$ cat src/rtl/serial_word_tx.sv
// rtl/serial_word_tx.sv - FIFO-buffered word transmitter driving an MSB-first bit-strobed serial line
module serial_word_tx #(
   parameter int HIGH_CYCLES = 10,
   parameter int LOW_CYCLES  = 10,
   parameter int WORD_GAP    = 300,
   parameter int DEPTH       = 4
) (
   input  logic                    clock_1MHz,
   input  logic                    rst,
   input  logic [7:0]              word_in,
   input  logic                    word_valid_in,
   output logic                    word_ready_out,
   input  logic                    status_in,
   output logic                    data_out,
   output logic                    write_out,
   output logic                    busy_out,
   output logic [$clog2(DEPTH):0]  count_out
);

   localparam int AW     = $clog2(DEPTH);
   localparam int MAX_HL = (HIGH_CYCLES > LOW_CYCLES) ? HIGH_CYCLES : LOW_CYCLES;
   localparam int MAX_T  = (MAX_HL > WORD_GAP) ? MAX_HL : WORD_GAP;
   localparam int CW     = $clog2(MAX_T) + 1;

   // Timer counts down to zero, so each phase loads its length minus one.
   localparam logic [CW-1:0] HIGH_LOAD = CW'(HIGH_CYCLES - 1);
   localparam logic [CW-1:0] LOW_LOAD  = CW'(LOW_CYCLES - 1);
   localparam logic [CW-1:0] GAP_LOAD  = CW'((WORD_GAP > 0) ? WORD_GAP - 1 : 0);
   localparam logic [AW:0]   FULL_COUNT = (AW + 1)'(DEPTH);

   localparam logic [1:0] IDLE     = 2'd0;
   localparam logic [1:0] BIT_HIGH = 2'd1;
   localparam logic [1:0] BIT_LOW  = 2'd2;
   localparam logic [1:0] GAP      = 2'd3;

   logic [7:0]    mem [DEPTH];
   logic [AW-1:0] wr_ptr;
   logic [AW-1:0] rd_ptr;
   logic [AW:0]   count;
   logic [1:0]    state;
   logic [CW-1:0] timer;
   logic [7:0]    shift;
   logic [2:0]    bit_idx;
   logic          push;
   logic          pop;
   logic          timer_done;

   assign word_ready_out = (count < FULL_COUNT);
   assign push           = word_valid_in && word_ready_out;
   assign pop            = (state == IDLE) && (count != '0) && status_in;
   assign timer_done     = (timer == '0);

   assign write_out = (state == BIT_HIGH);
   assign data_out  = ((state == BIT_HIGH) || (state == BIT_LOW)) && shift[7];
   assign busy_out  = (state != IDLE);
   assign count_out = count;

   always_ff @(posedge clock_1MHz) begin
      if (push) begin
         mem[wr_ptr] <= word_in;
      end
   end

   always_ff @(posedge clock_1MHz) begin
      if (rst) begin
         wr_ptr <= '0;
         rd_ptr <= '0;
         count  <= '0;
      end else begin
         if (push) begin
            wr_ptr <= wr_ptr + 1'b1;
         end
         if (pop) begin
            rd_ptr <= rd_ptr + 1'b1;
         end
         case ({push, pop})
            2'b10:   count <= count + 1'b1;
            2'b01:   count <= count - 1'b1;
            default: count <= count;
         endcase
      end
   end

   always_ff @(posedge clock_1MHz) begin
      if (rst) begin
         state   <= IDLE;
         timer   <= '0;
         shift   <= '0;
         bit_idx <= '0;
      end else begin
         case (state)
            IDLE: begin
               if (pop) begin
                  shift   <= mem[rd_ptr];
                  bit_idx <= 3'd7;
                  timer   <= HIGH_LOAD;
                  state   <= BIT_HIGH;
               end
            end
            BIT_HIGH: begin
               if (timer_done) begin
                  timer <= LOW_LOAD;
                  state <= BIT_LOW;
               end else begin
                  timer <= timer - CW'(1);
               end
            end
            BIT_LOW: begin
               if (!timer_done) begin
                  timer <= timer - CW'(1);
               end else if (bit_idx != 3'd0) begin
                  shift   <= {shift[6:0], 1'b0};
                  bit_idx <= bit_idx - 3'd1;
                  timer   <= HIGH_LOAD;
                  state   <= BIT_HIGH;
               end else if (WORD_GAP == 0) begin
                  state <= IDLE;
               end else begin
                  timer <= GAP_LOAD;
                  state <= GAP;
               end
            end
            default: begin
               if (timer_done) begin
                  state <= IDLE;
               end else begin
                  timer <= timer - CW'(1);
               end
            end
         endcase
      end
   end

endmodule

$ cat config.mk
export PLATFORM = asap7
export DESIGN_NAME = serial_word_tx
export DESIGN_NICKNAME = d
export VERILOG_FILES = /design/src/rtl/serial_word_tx.sv
export SDC_FILE = /design/constraint.sdc
export NUM_CORES = 1
export LEC_CHECK = 0
export BUFFER_PORTS_ARGS = -buffer_cell BUFx2_ASAP7_75t_R
export CORE_MARGIN = 0.5
export CORE_UTILIZATION = 24
export CORNER = BC
export DETAILED_ROUTE_END_ITERATION = 8
export PLACE_DENSITY = 0.48
export SYNTH_ARGS = -nofsm -noshare
export SYNTH_HDL_FRONTEND = slang
export SYNTH_SLANG_ARGS = --single-unit
export TNS_END_PERCENT = 1
$ cat constraint.sdc
# times in ps, capacitances in fF
create_clock -name clock_1MHz -period 260 [get_ports clock_1MHz]
set_input_delay 39 -clock clock_1MHz [delete_from_list [all_inputs] [get_ports clock_1MHz]]
set_output_delay 39 -clock clock_1MHz [all_outputs]
set_load 1 [all_outputs]
==> results of run 1 <==
[routing by layer]
metal	vias to the layer above	wire, um
M7	-	0
M6	0	0
M5	0	21
M4	21	39
M3	84	358
M2	1565	366
M1	1221	-
[worst paths after layout]
path	slack [ps]	end	cells after the start
worst max-delay path	16	data_out	5
worst min-delay path	7	mem[1][6]	2
worst max register to register	47	bit_idx[0]	5
worst min register to register	40	bit_idx[2]	1
[sequential cells by signal, indices dropped and copies added, names as in the netlist, named ones only]
| signal | flops |
|---|---|
| count_out | 3 |
| wr_ptr | 2 |
| rd_ptr | 2 |
| shift | 8 |
| bit_idx | 3 |
| timer | 10 |
| state | 2 |
| mem | 32 |
[stage by stage]
stage | hold slack [ps] | cells | util, %
after floorplan | 38.33 | 359 | -
after global placement | 39.94 | 458 | 26.17
after detailed placement | 40.18 | 458 | 26.17
after CTS | 5.133 | 474 | 27.39
after global routing | 3.443 | 474 | 27.39
final | 6.713 | 474 | 27.39
[cell type report]
class	instances	area (um^2)
clock buffer	12	1.910
fill	839	134.4
inverter	43	1.895
sequential	64	18.66
tap	100	2.916
timing repair buffer	20	1.487
multi-input combinational	231	23.50
clock inverter	4	0.3499
[logic make-up after synthesis]
logic type | Yosys count | share of synthesized area, %
buffers and inverters | 64 | 7.839
xor gates and xnor gates | 6 | 2.103
AOI/OAI and AO/OA | 96 | 22.47
DFF | 64 | 40.79
and+or+nand+nor | 129 | 26.80
[cells in the final DEF (no fill, tap or decap), types with 4 or more instances in the layout]
cell type,instances
AND4x1,4
NAND2x1,37
AOI21x1,7
OAI21x1,6
NOR2x1,35
BUFx2,18
OA211x2,28
INVx1,42
BUFx4,9
OA21x2,25
XNOR2x2,4
DFFHQNx1,64
AND2x2,10
AND3x1,10
OR3x1,14
AO21x1,26
[power by group through the flow]
stage               logic (mW)  registers [mW]  clock network, mW
floorplan                0.788           0.750                  0
global placement         0.832           0.767                  0
detailed placement       0.832           0.767                  0
CTS                      0.836           0.753              0.363
global route             0.871           0.762              0.375
finish                   0.833           0.752              0.357
==> impl_metrics.env, run 1 <==
export IMPL_ant_nets=0
export IMPL_io_pins=19
export IMPL_synth_area_leaders="DFFHQNx1 (41%), OA211x2 (7.1%), NAND2x1 (7.1%)"
export IMPL_fin_area_um2=50.72
export IMPL_synth_distinct_cells=31
export IMPL_io_buffers=18
export IMPL_post_synth_top_area_fraction_pct=40.79
export IMPL_r2r_start="count_out[2]"
export IMPL_clockPowerShare_pct=18.4
export IMPL_timing_final_crit_share_pct=93.87
export IMPL_routed_via_density=6.099
export IMPL_final_layout_size_suffix_gt1_share_pct=31.55
export IMPL_wirelength_um=785
export IMPL_async_reset_ff_share_pct=0
export IMPL_hpwl_um=538.1
export IMPL_p_total_mw=1.942
export IMPL_cts_tree="done"
export IMPL_cts_setup_buffers=0
export IMPL_powerDensity_nw_per_um2=38290
export IMPL_cp_max_fo=11
export IMPL_m4_usage_pct=1.774
export IMPL_p_comb_share_pct=42.9
export IMPL_tns_ps=0
export IMPL_worst_ep_required_time_ps=221
export IMPL_seqPwrFrac_pct=38.7
export IMPL_cts_max_path_buffers=2
export IMPL_cts_root_buf="BUFx4"
export IMPL_synth_common_cells="DFFHQNx1 (64), INVx1 (42), NAND2x1 (37)"
export IMPL_syn_avg_cell_area_um2=0.1274
export IMPL_ir_worst_vdd_mv=6.742
export IMPL_p_int_mw=1.253
export IMPL_ys_ff_latch=64
export IMPL_cts_sinks=64
export IMPL_htree_num_levels=3
export IMPL_syn_inst=359
export IMPL_synth_top_cell_by_area="DFFHQNx1"
export IMPL_grtUsagem2_pct=11.14
export IMPL_p_leak_nw=31.31
export IMPL_route_detailed_drc=0
export IMPL_clk_latency_ps=48
export IMPL_die_area_um2=219.2
export IMPL_period_minus_slack_ps=244.1
export IMPL_maxCapViolations=0
export IMPL_status="finished clean"
export IMPL_worst_path_buf_inv=2
export IMPL_synthesis_area_um2=45.75
export IMPL_worst_slack_ps=15.93
export IMPL_slew_limit_headroom_pct=62.18
export IMPL_ys_flop_type="DFFHQNx1"
export IMPL_max_freq_mhz=4097
export IMPL_critPathMaxStageDelay_ps=53
export IMPL_path_cells="INVx1 > AND2x2 > OR2x2 > AND2x2 > BUFx2"
export IMPL_grt_max_degree=33
export IMPL_core_area_um2=185.2
export IMPL_dpl_cell_area_um2=48.46
export IMPL_diodes=0
export IMPL_gr_usage_m3_pct=8.669
export IMPL_p_sw_mw=0.6893
export IMPL_drt_iter0_drc=44
export IMPL_startpoint="state[1]"
export IMPL_area_growth_pct=10.87
export IMPL_wl_per_cell_um=1.656
export IMPL_worstHoldStart="word_in[6]"
export IMPL_preCtsSetupSlack_ps=43.86
export IMPL_die_x_um=14.81
export IMPL_yosysWarnings=1
export IMPL_finalHoldViolCount=0
export IMPL_cts_hold_buf=0
export IMPL_grt_pass1_wl_mm=1.289
export IMPL_place_congestion=0.5444
export IMPL_crit_slowest_cell="DFFHQNx1"
export IMPL_top_usage_layer="M2"
export IMPL_dieHeight_um=14.81
export IMPL_fin_skew_ps=3.539
export IMPL_start_kind="flip-flop"
export IMPL_swShare_pct=35.49
export IMPL_crit_path_end_kind="output port"
export IMPL_vias=2891
export IMPL_yosysMostFrequentCell="DFFHQNx1"
export IMPL_globalRouteOverflowTotal=0
export IMPL_grt_usage_pct=4.764
export IMPL_start_util_pct=24.71
export IMPL_rsz0062_at_grt="false"
export IMPL_crit_top_cell="AND2x2"
export IMPL_hp_class="in -> reg"
export IMPL_worstMarginPinSlew_ps=121.0
export IMPL_setup_violations=0
export IMPL_yosysSeqAreaShare_pct=40.79
export IMPL_first_global_vias=2686
export IMPL_nets=381
export IMPL_cts_resized=0
export IMPL_rows=50
export IMPL_crit_family="simple AND/OR/NAND/NOR gates"
export IMPL_path_clk_slew_ps=19
export IMPL_syn_nets=371
export IMPL_slew_viol_final=0
export IMPL_first_pass_iters=4
export IMPL_critPathKind="reg -> out"
export IMPL_crit_arrival_ps=205
export IMPL_numCtsBuffers=9
Note: power is estimated with default switching activity, not from simulation.
==> inputs of run 2 (changes only) <==
CORE_UTILIZATION = 60   (was 24)
PLACE_DENSITY = 0.87   (was 0.48)
==> run 2 against run 1 <==
  * Clock power down 39%
  * Critical path depth unchanged
  * Highest routed layer unchanged
  * Largest power group unchanged
  * Final cell count down 7.8%
  * Global-route usage up 4.5 points
==> impl_metrics.env, run 2 (synthesized netlist as in run 1, its figures left out) <==
export IMPL_cts_hold_buf=0
export IMPL_setup_violations=0
export IMPL_multi_input_area_um2=23.50
export IMPL_clk_latency_ps=46
export IMPL_wirelength_um=669
export IMPL_cts_resized=0
export IMPL_status="finished clean"
export IMPL_htree_num_levels=3
export IMPL_vias=2930
export IMPL_ant_nets=0
export IMPL_ir_worst_vdd_mv=7.833
export IMPL_start_kind="flip-flop"
export IMPL_hp_class="in -> reg"
export IMPL_grt_max_degree=33
export IMPL_globalRouteOverflowTotal=0
export IMPL_cts_tree="done"
export IMPL_dieHeight_um=9.732
export IMPL_finalHoldViolCount=0
export IMPL_path_cells="INVx1 > AND2x2 > OR2x2 > AND2x2 > BUFx2"
export IMPL_powerDensity_nw_per_um2=36900
export IMPL_start_util_pct=61.29
export IMPL_final_layout_size_suffix_gt1_share_pct=31.37
export IMPL_final_cell_mix="DFFHQNx1 (64), INVx1 (42), NAND2x1 (37)"
export IMPL_worstMarginPinSlew_ps=112.1
export IMPL_period_minus_slack_ps=242.3
export IMPL_cts_setup_buffers=0
export IMPL_reg_top3="mem: 32 flops, timer: 10 flops, shift: 8 flops"
export IMPL_p_leak_nw=30.20
export IMPL_nets=381
export IMPL_cp_max_fo=11
export IMPL_crit_top_cell="AND2x2"
export IMPL_critPathKind="reg -> out"
export IMPL_area_growth_pct=6.405
export IMPL_crit_path_end_kind="output port"
export IMPL_top_register="mem"
export IMPL_cts_root_buf="BUFx2"
export IMPL_path_clk_slew_ps=24
export IMPL_regArea_um2=18.66
export IMPL_grt_pass1_wl_mm=1.149
export IMPL_crit_slowest_cell="DFFHQNx1"
export IMPL_wl_per_cell_um=1.531
export IMPL_crit_arrival_ps=203
export IMPL_final_common_cell="DFFHQNx1"
export IMPL_die_x_um=9.732
export IMPL_fillers=381
export IMPL_numCtsBuffers=9
export IMPL_maxCapViolations=0
export IMPL_cts_sinks=64
export IMPL_max_freq_mhz=4128
export IMPL_rows=32
export IMPL_drt_iter0_drc=38
export IMPL_critPathMaxStageDelay_ps=54
export IMPL_cts_max_path_buffers=2
export IMPL_grt_usage_pct=9.239
export IMPL_diodes=0
export IMPL_slew_viol_final=0
export IMPL_io_buffers=18
export IMPL_slew_limit_headroom_pct=64.98
export IMPL_rsz0062_at_grt="false"
export IMPL_die_area_um2=94.71
export IMPL_first_pass_iters=5
export IMPL_worst_ep_required_time_ps=221
export IMPL_first_global_vias=2698
export IMPL_core_area_um2=74.65
export IMPL_place_congestion=0.5305
export IMPL_route_detailed_drc=0
export IMPL_fin_skew_ps=4.550
export IMPL_p_total_mw=1.797
export IMPL_io_pins=19
export IMPL_routed_via_density=6.705
export IMPL_timing_final_crit_share_pct=93.18
export IMPL_hpwl_um=467.8
export IMPL_largest_reg_flops=32
export IMPL_tns_ps=0
[run 2: area by class of cell]
cell class | count | area share (%)
clock inverter | 2 | 0.2995
inverter | 43 | 3.893
multi-input combinational | 231 | 48.28
tap | 64 | 3.833
sequential | 64 | 38.33
timing repair buffer | 20 | 3.055
clock buffer | 13 | 2.306
[run 2: power breakdown]
part	internal [mW]	switching [mW]
clock network	0.0866	0.132
registers	0.613	0.137
logic	0.434	0.394
total	1.13	0.663
[run 2: final timing paths]
kind,start,end,slack [ps],cells after the start
max,state[1],data_out,18,5
min,word_in[1],mem[1][1],9,2
max reg2reg,count_out[2],bit_idx[0],46,5
min reg2reg,bit_idx[2],bit_idx[2],40,1
[run 2: worst max-delay path, delay by kind of cell, from the launching register on]
family | cells | cell delay, ps
buffers and inverters | 2 | 32
and+or+nand+nor | 3 | 69
DFF | 1 | 54
[run 2: per-stage QoR]
step / std cells / cell area (um^2) / setup WS, ps / util [%] / hold slack [ps]
floorplan: 359 / 45.75 / 54.20 / - / 38.33
global placement: 422 / 47.41 / 50.40 / 63.52 / 39.46
detailed placement: 422 / 47.41 / 46.11 / 63.52 / 40.05
CTS: 437 / 48.68 / 18.81 / 65.21 / 7.642
global route: 437 / 48.68 / 11.25 / 65.21 / 5.366
finish: 437 / 48.68 / 17.74 / 65.21 / 8.610
[run 2: routing by layer]
metal  GRT usage (%)  vias to the layer above  wire (um)
M1                 -                     1220          -
M2             20.83                     1564        282
M3             18.28                      126        331
M4             3.126                       20         40
M5             2.725                        0         14
M6                 0                        0          0
M7                 0                        -          0
==> inputs of run 3 (changes only) <==
CTS_BUF_LIST = BUFx2_ASAP7_75t_R BUFx4_ASAP7_75t_R BUFx8_ASAP7_75t_R   (was not set)
==> run 3 against run 2 <==
  * Design area up 0.48%
  * Combinational power about the same
  * Utilization up 0.31 points
  * Clock skew down 0.37 ps
  * Clock power up 14%
  * Sequential cell count unchanged
  * Sequential share of layout area down 0.18 points
  * Setup slack better by 0.61 ps
  * Worst hold slack better by 0.66 ps
  * First-iteration DRC count up 11%
  * Total power up 1.7%
  * Critical path type unchanged
  * Largest cell class unchanged
  * Highest routed layer unchanged
==> impl_metrics.env, run 3 (synthesized netlist as in run 1, its figures left out) <==
export IMPL_cts_tree="done"
export IMPL_route_detailed_drc=0
export IMPL_setup_violations=0
export IMPL_cp_max_fo=11
export IMPL_final_cell_mix="DFFHQNx1 (64), INVx1 (42), NAND2x1 (37)"
export IMPL_first_global_vias=2708
export IMPL_worst_ep_required_time_ps=221
export IMPL_period_minus_slack_ps=241.6
export IMPL_finalHoldViolCount=0
export IMPL_final_common_cell="DFFHQNx1"
export IMPL_p_leak_nw=30.46
export IMPL_cts_root_buf="BUFx2"
export IMPL_vias=2944
export IMPL_cts_max_path_buffers=2
export IMPL_hp_class="in -> reg"
export IMPL_globalRouteOverflowTotal=0
export IMPL_reg_top3="mem: 32 flops, timer: 10 flops, shift: 8 flops"
export IMPL_ir_worst_vdd_mv=7.956
export IMPL_clk_latency_ps=45
export IMPL_ant_nets=0
export IMPL_status="finished clean"
export IMPL_routed_via_density=6.737
export IMPL_largest_reg_flops=32
export IMPL_final_layout_size_suffix_gt1_share_pct=31.37
export IMPL_critPathMaxStageDelay_ps=54
export IMPL_slew_limit_headroom_pct=65.08
export IMPL_first_pass_iters=4
export IMPL_place_congestion=0.5305
export IMPL_rsz0062_at_grt="false"
export IMPL_rows=32
export IMPL_cts_resized=0
export IMPL_worstMarginPinSlew_ps=111.8
export IMPL_area_growth_pct=6.915
export IMPL_maxCapViolations=0
export IMPL_cts_hold_buf=0
export IMPL_fillers=379
export IMPL_tns_ps=0
export IMPL_die_x_um=9.732
export IMPL_max_freq_mhz=4138
export IMPL_grt_usage_pct=9.217
export IMPL_drt_iter0_drc=42
export IMPL_crit_arrival_ps=203
export IMPL_path_cells="INVx1 > AND2x2 > OR2x2 > AND2x2 > BUFx2"
export IMPL_numCtsBuffers=9
export IMPL_dieHeight_um=9.732
export IMPL_p_total_mw=1.828
export IMPL_crit_top_cell="AND2x2"
export IMPL_core_area_um2=74.65
export IMPL_cts_sinks=64
export IMPL_htree_num_levels=3
export IMPL_start_kind="flip-flop"
export IMPL_critPathKind="reg -> out"
export IMPL_top_register="mem"
export IMPL_io_pins=19
export IMPL_timing_final_crit_share_pct=92.94
export IMPL_die_area_um2=94.71
export IMPL_grt_pass1_wl_mm=1.152
export IMPL_crit_path_end_kind="output port"
export IMPL_start_util_pct=61.29
export IMPL_grt_max_degree=33
export IMPL_wl_per_cell_um=1.533
export IMPL_crit_slowest_cell="DFFHQNx1"
export IMPL_slew_viol_final=0
export IMPL_hpwl_um=467.8
export IMPL_wirelength_um=670
export IMPL_io_buffers=18
export IMPL_cts_setup_buffers=0
export IMPL_nets=381
export IMPL_fin_skew_ps=4.179
export IMPL_diodes=0
export IMPL_path_clk_slew_ps=23
export IMPL_powerDensity_nw_per_um2=37360
-- run 3: final cells by class --
class | count | area, um^2 | share of cell area [%]
multi-input cells | 231 | 23.50 | 48.05
flip-flops and latches | 64 | 18.66 | 38.15
inverters | 43 | 1.895 | 3.875
well taps | 64 | 1.866 | 3.815
repair buffers | 20 | 1.487 | 3.040
clock buffers | 13 | 1.356 | 2.772
clock inverters | 2 | 0.1458 | 0.2981
-- run 3: where the power goes --
part / internal [mW] / switching (mW) / total, mW
Sequential: 0.613 / 0.138 / 0.751
Combinational: 0.434 / 0.394 / 0.828
Clock: 0.119 / 0.130 / 0.249
Total: 1.17 / 0.662 / 1.83
-- run 3: per-layer routing --
layer	share of wire (%)	track usage [%]	wire length, um
M7	0	0	0
M6	0	0	0
M5	2.2	3.121	15
M4	6.1	2.493	41
M3	49	18.31	329
M2	42	20.91	284
-- run 3: stage by stage --
step / cells / utilization (%) / worst slack (ps) / area [um^2] / hold WS [ps]
floorplan: 359 / - / 54.20 / 45.75 / 38.33
global placement: 422 / 63.52 / 50.40 / 47.41 / 39.46
detailed placement: 422 / 63.52 / 46.11 / 47.41 / 40.05
CTS: 437 / 65.53 / 19.24 / 48.92 / 8.120
global route: 437 / 65.53 / 11.85 / 48.92 / 5.931
finish: 437 / 65.53 / 18.35 / 48.92 / 9.275
-- run 3: worst max-delay path: cells and delay by family (launching register included) --
family	cells	cell delay [ps]
simple gates	3	69
flops	1	54
buf+inv	2	32
-- run 3: worst paths after layout --
path / end / slack (ps) / cells after the start / from
setup reg to reg: bit_idx[0] / 46 / 5 / count_out[2]
hold / removal: mem[1][7] / 9 / 2 / word_in[7]
setup / recovery: data_out / 18 / 5 / state[1]
hold reg to reg: bit_idx[2] / 40 / 1 / bit_idx[2]
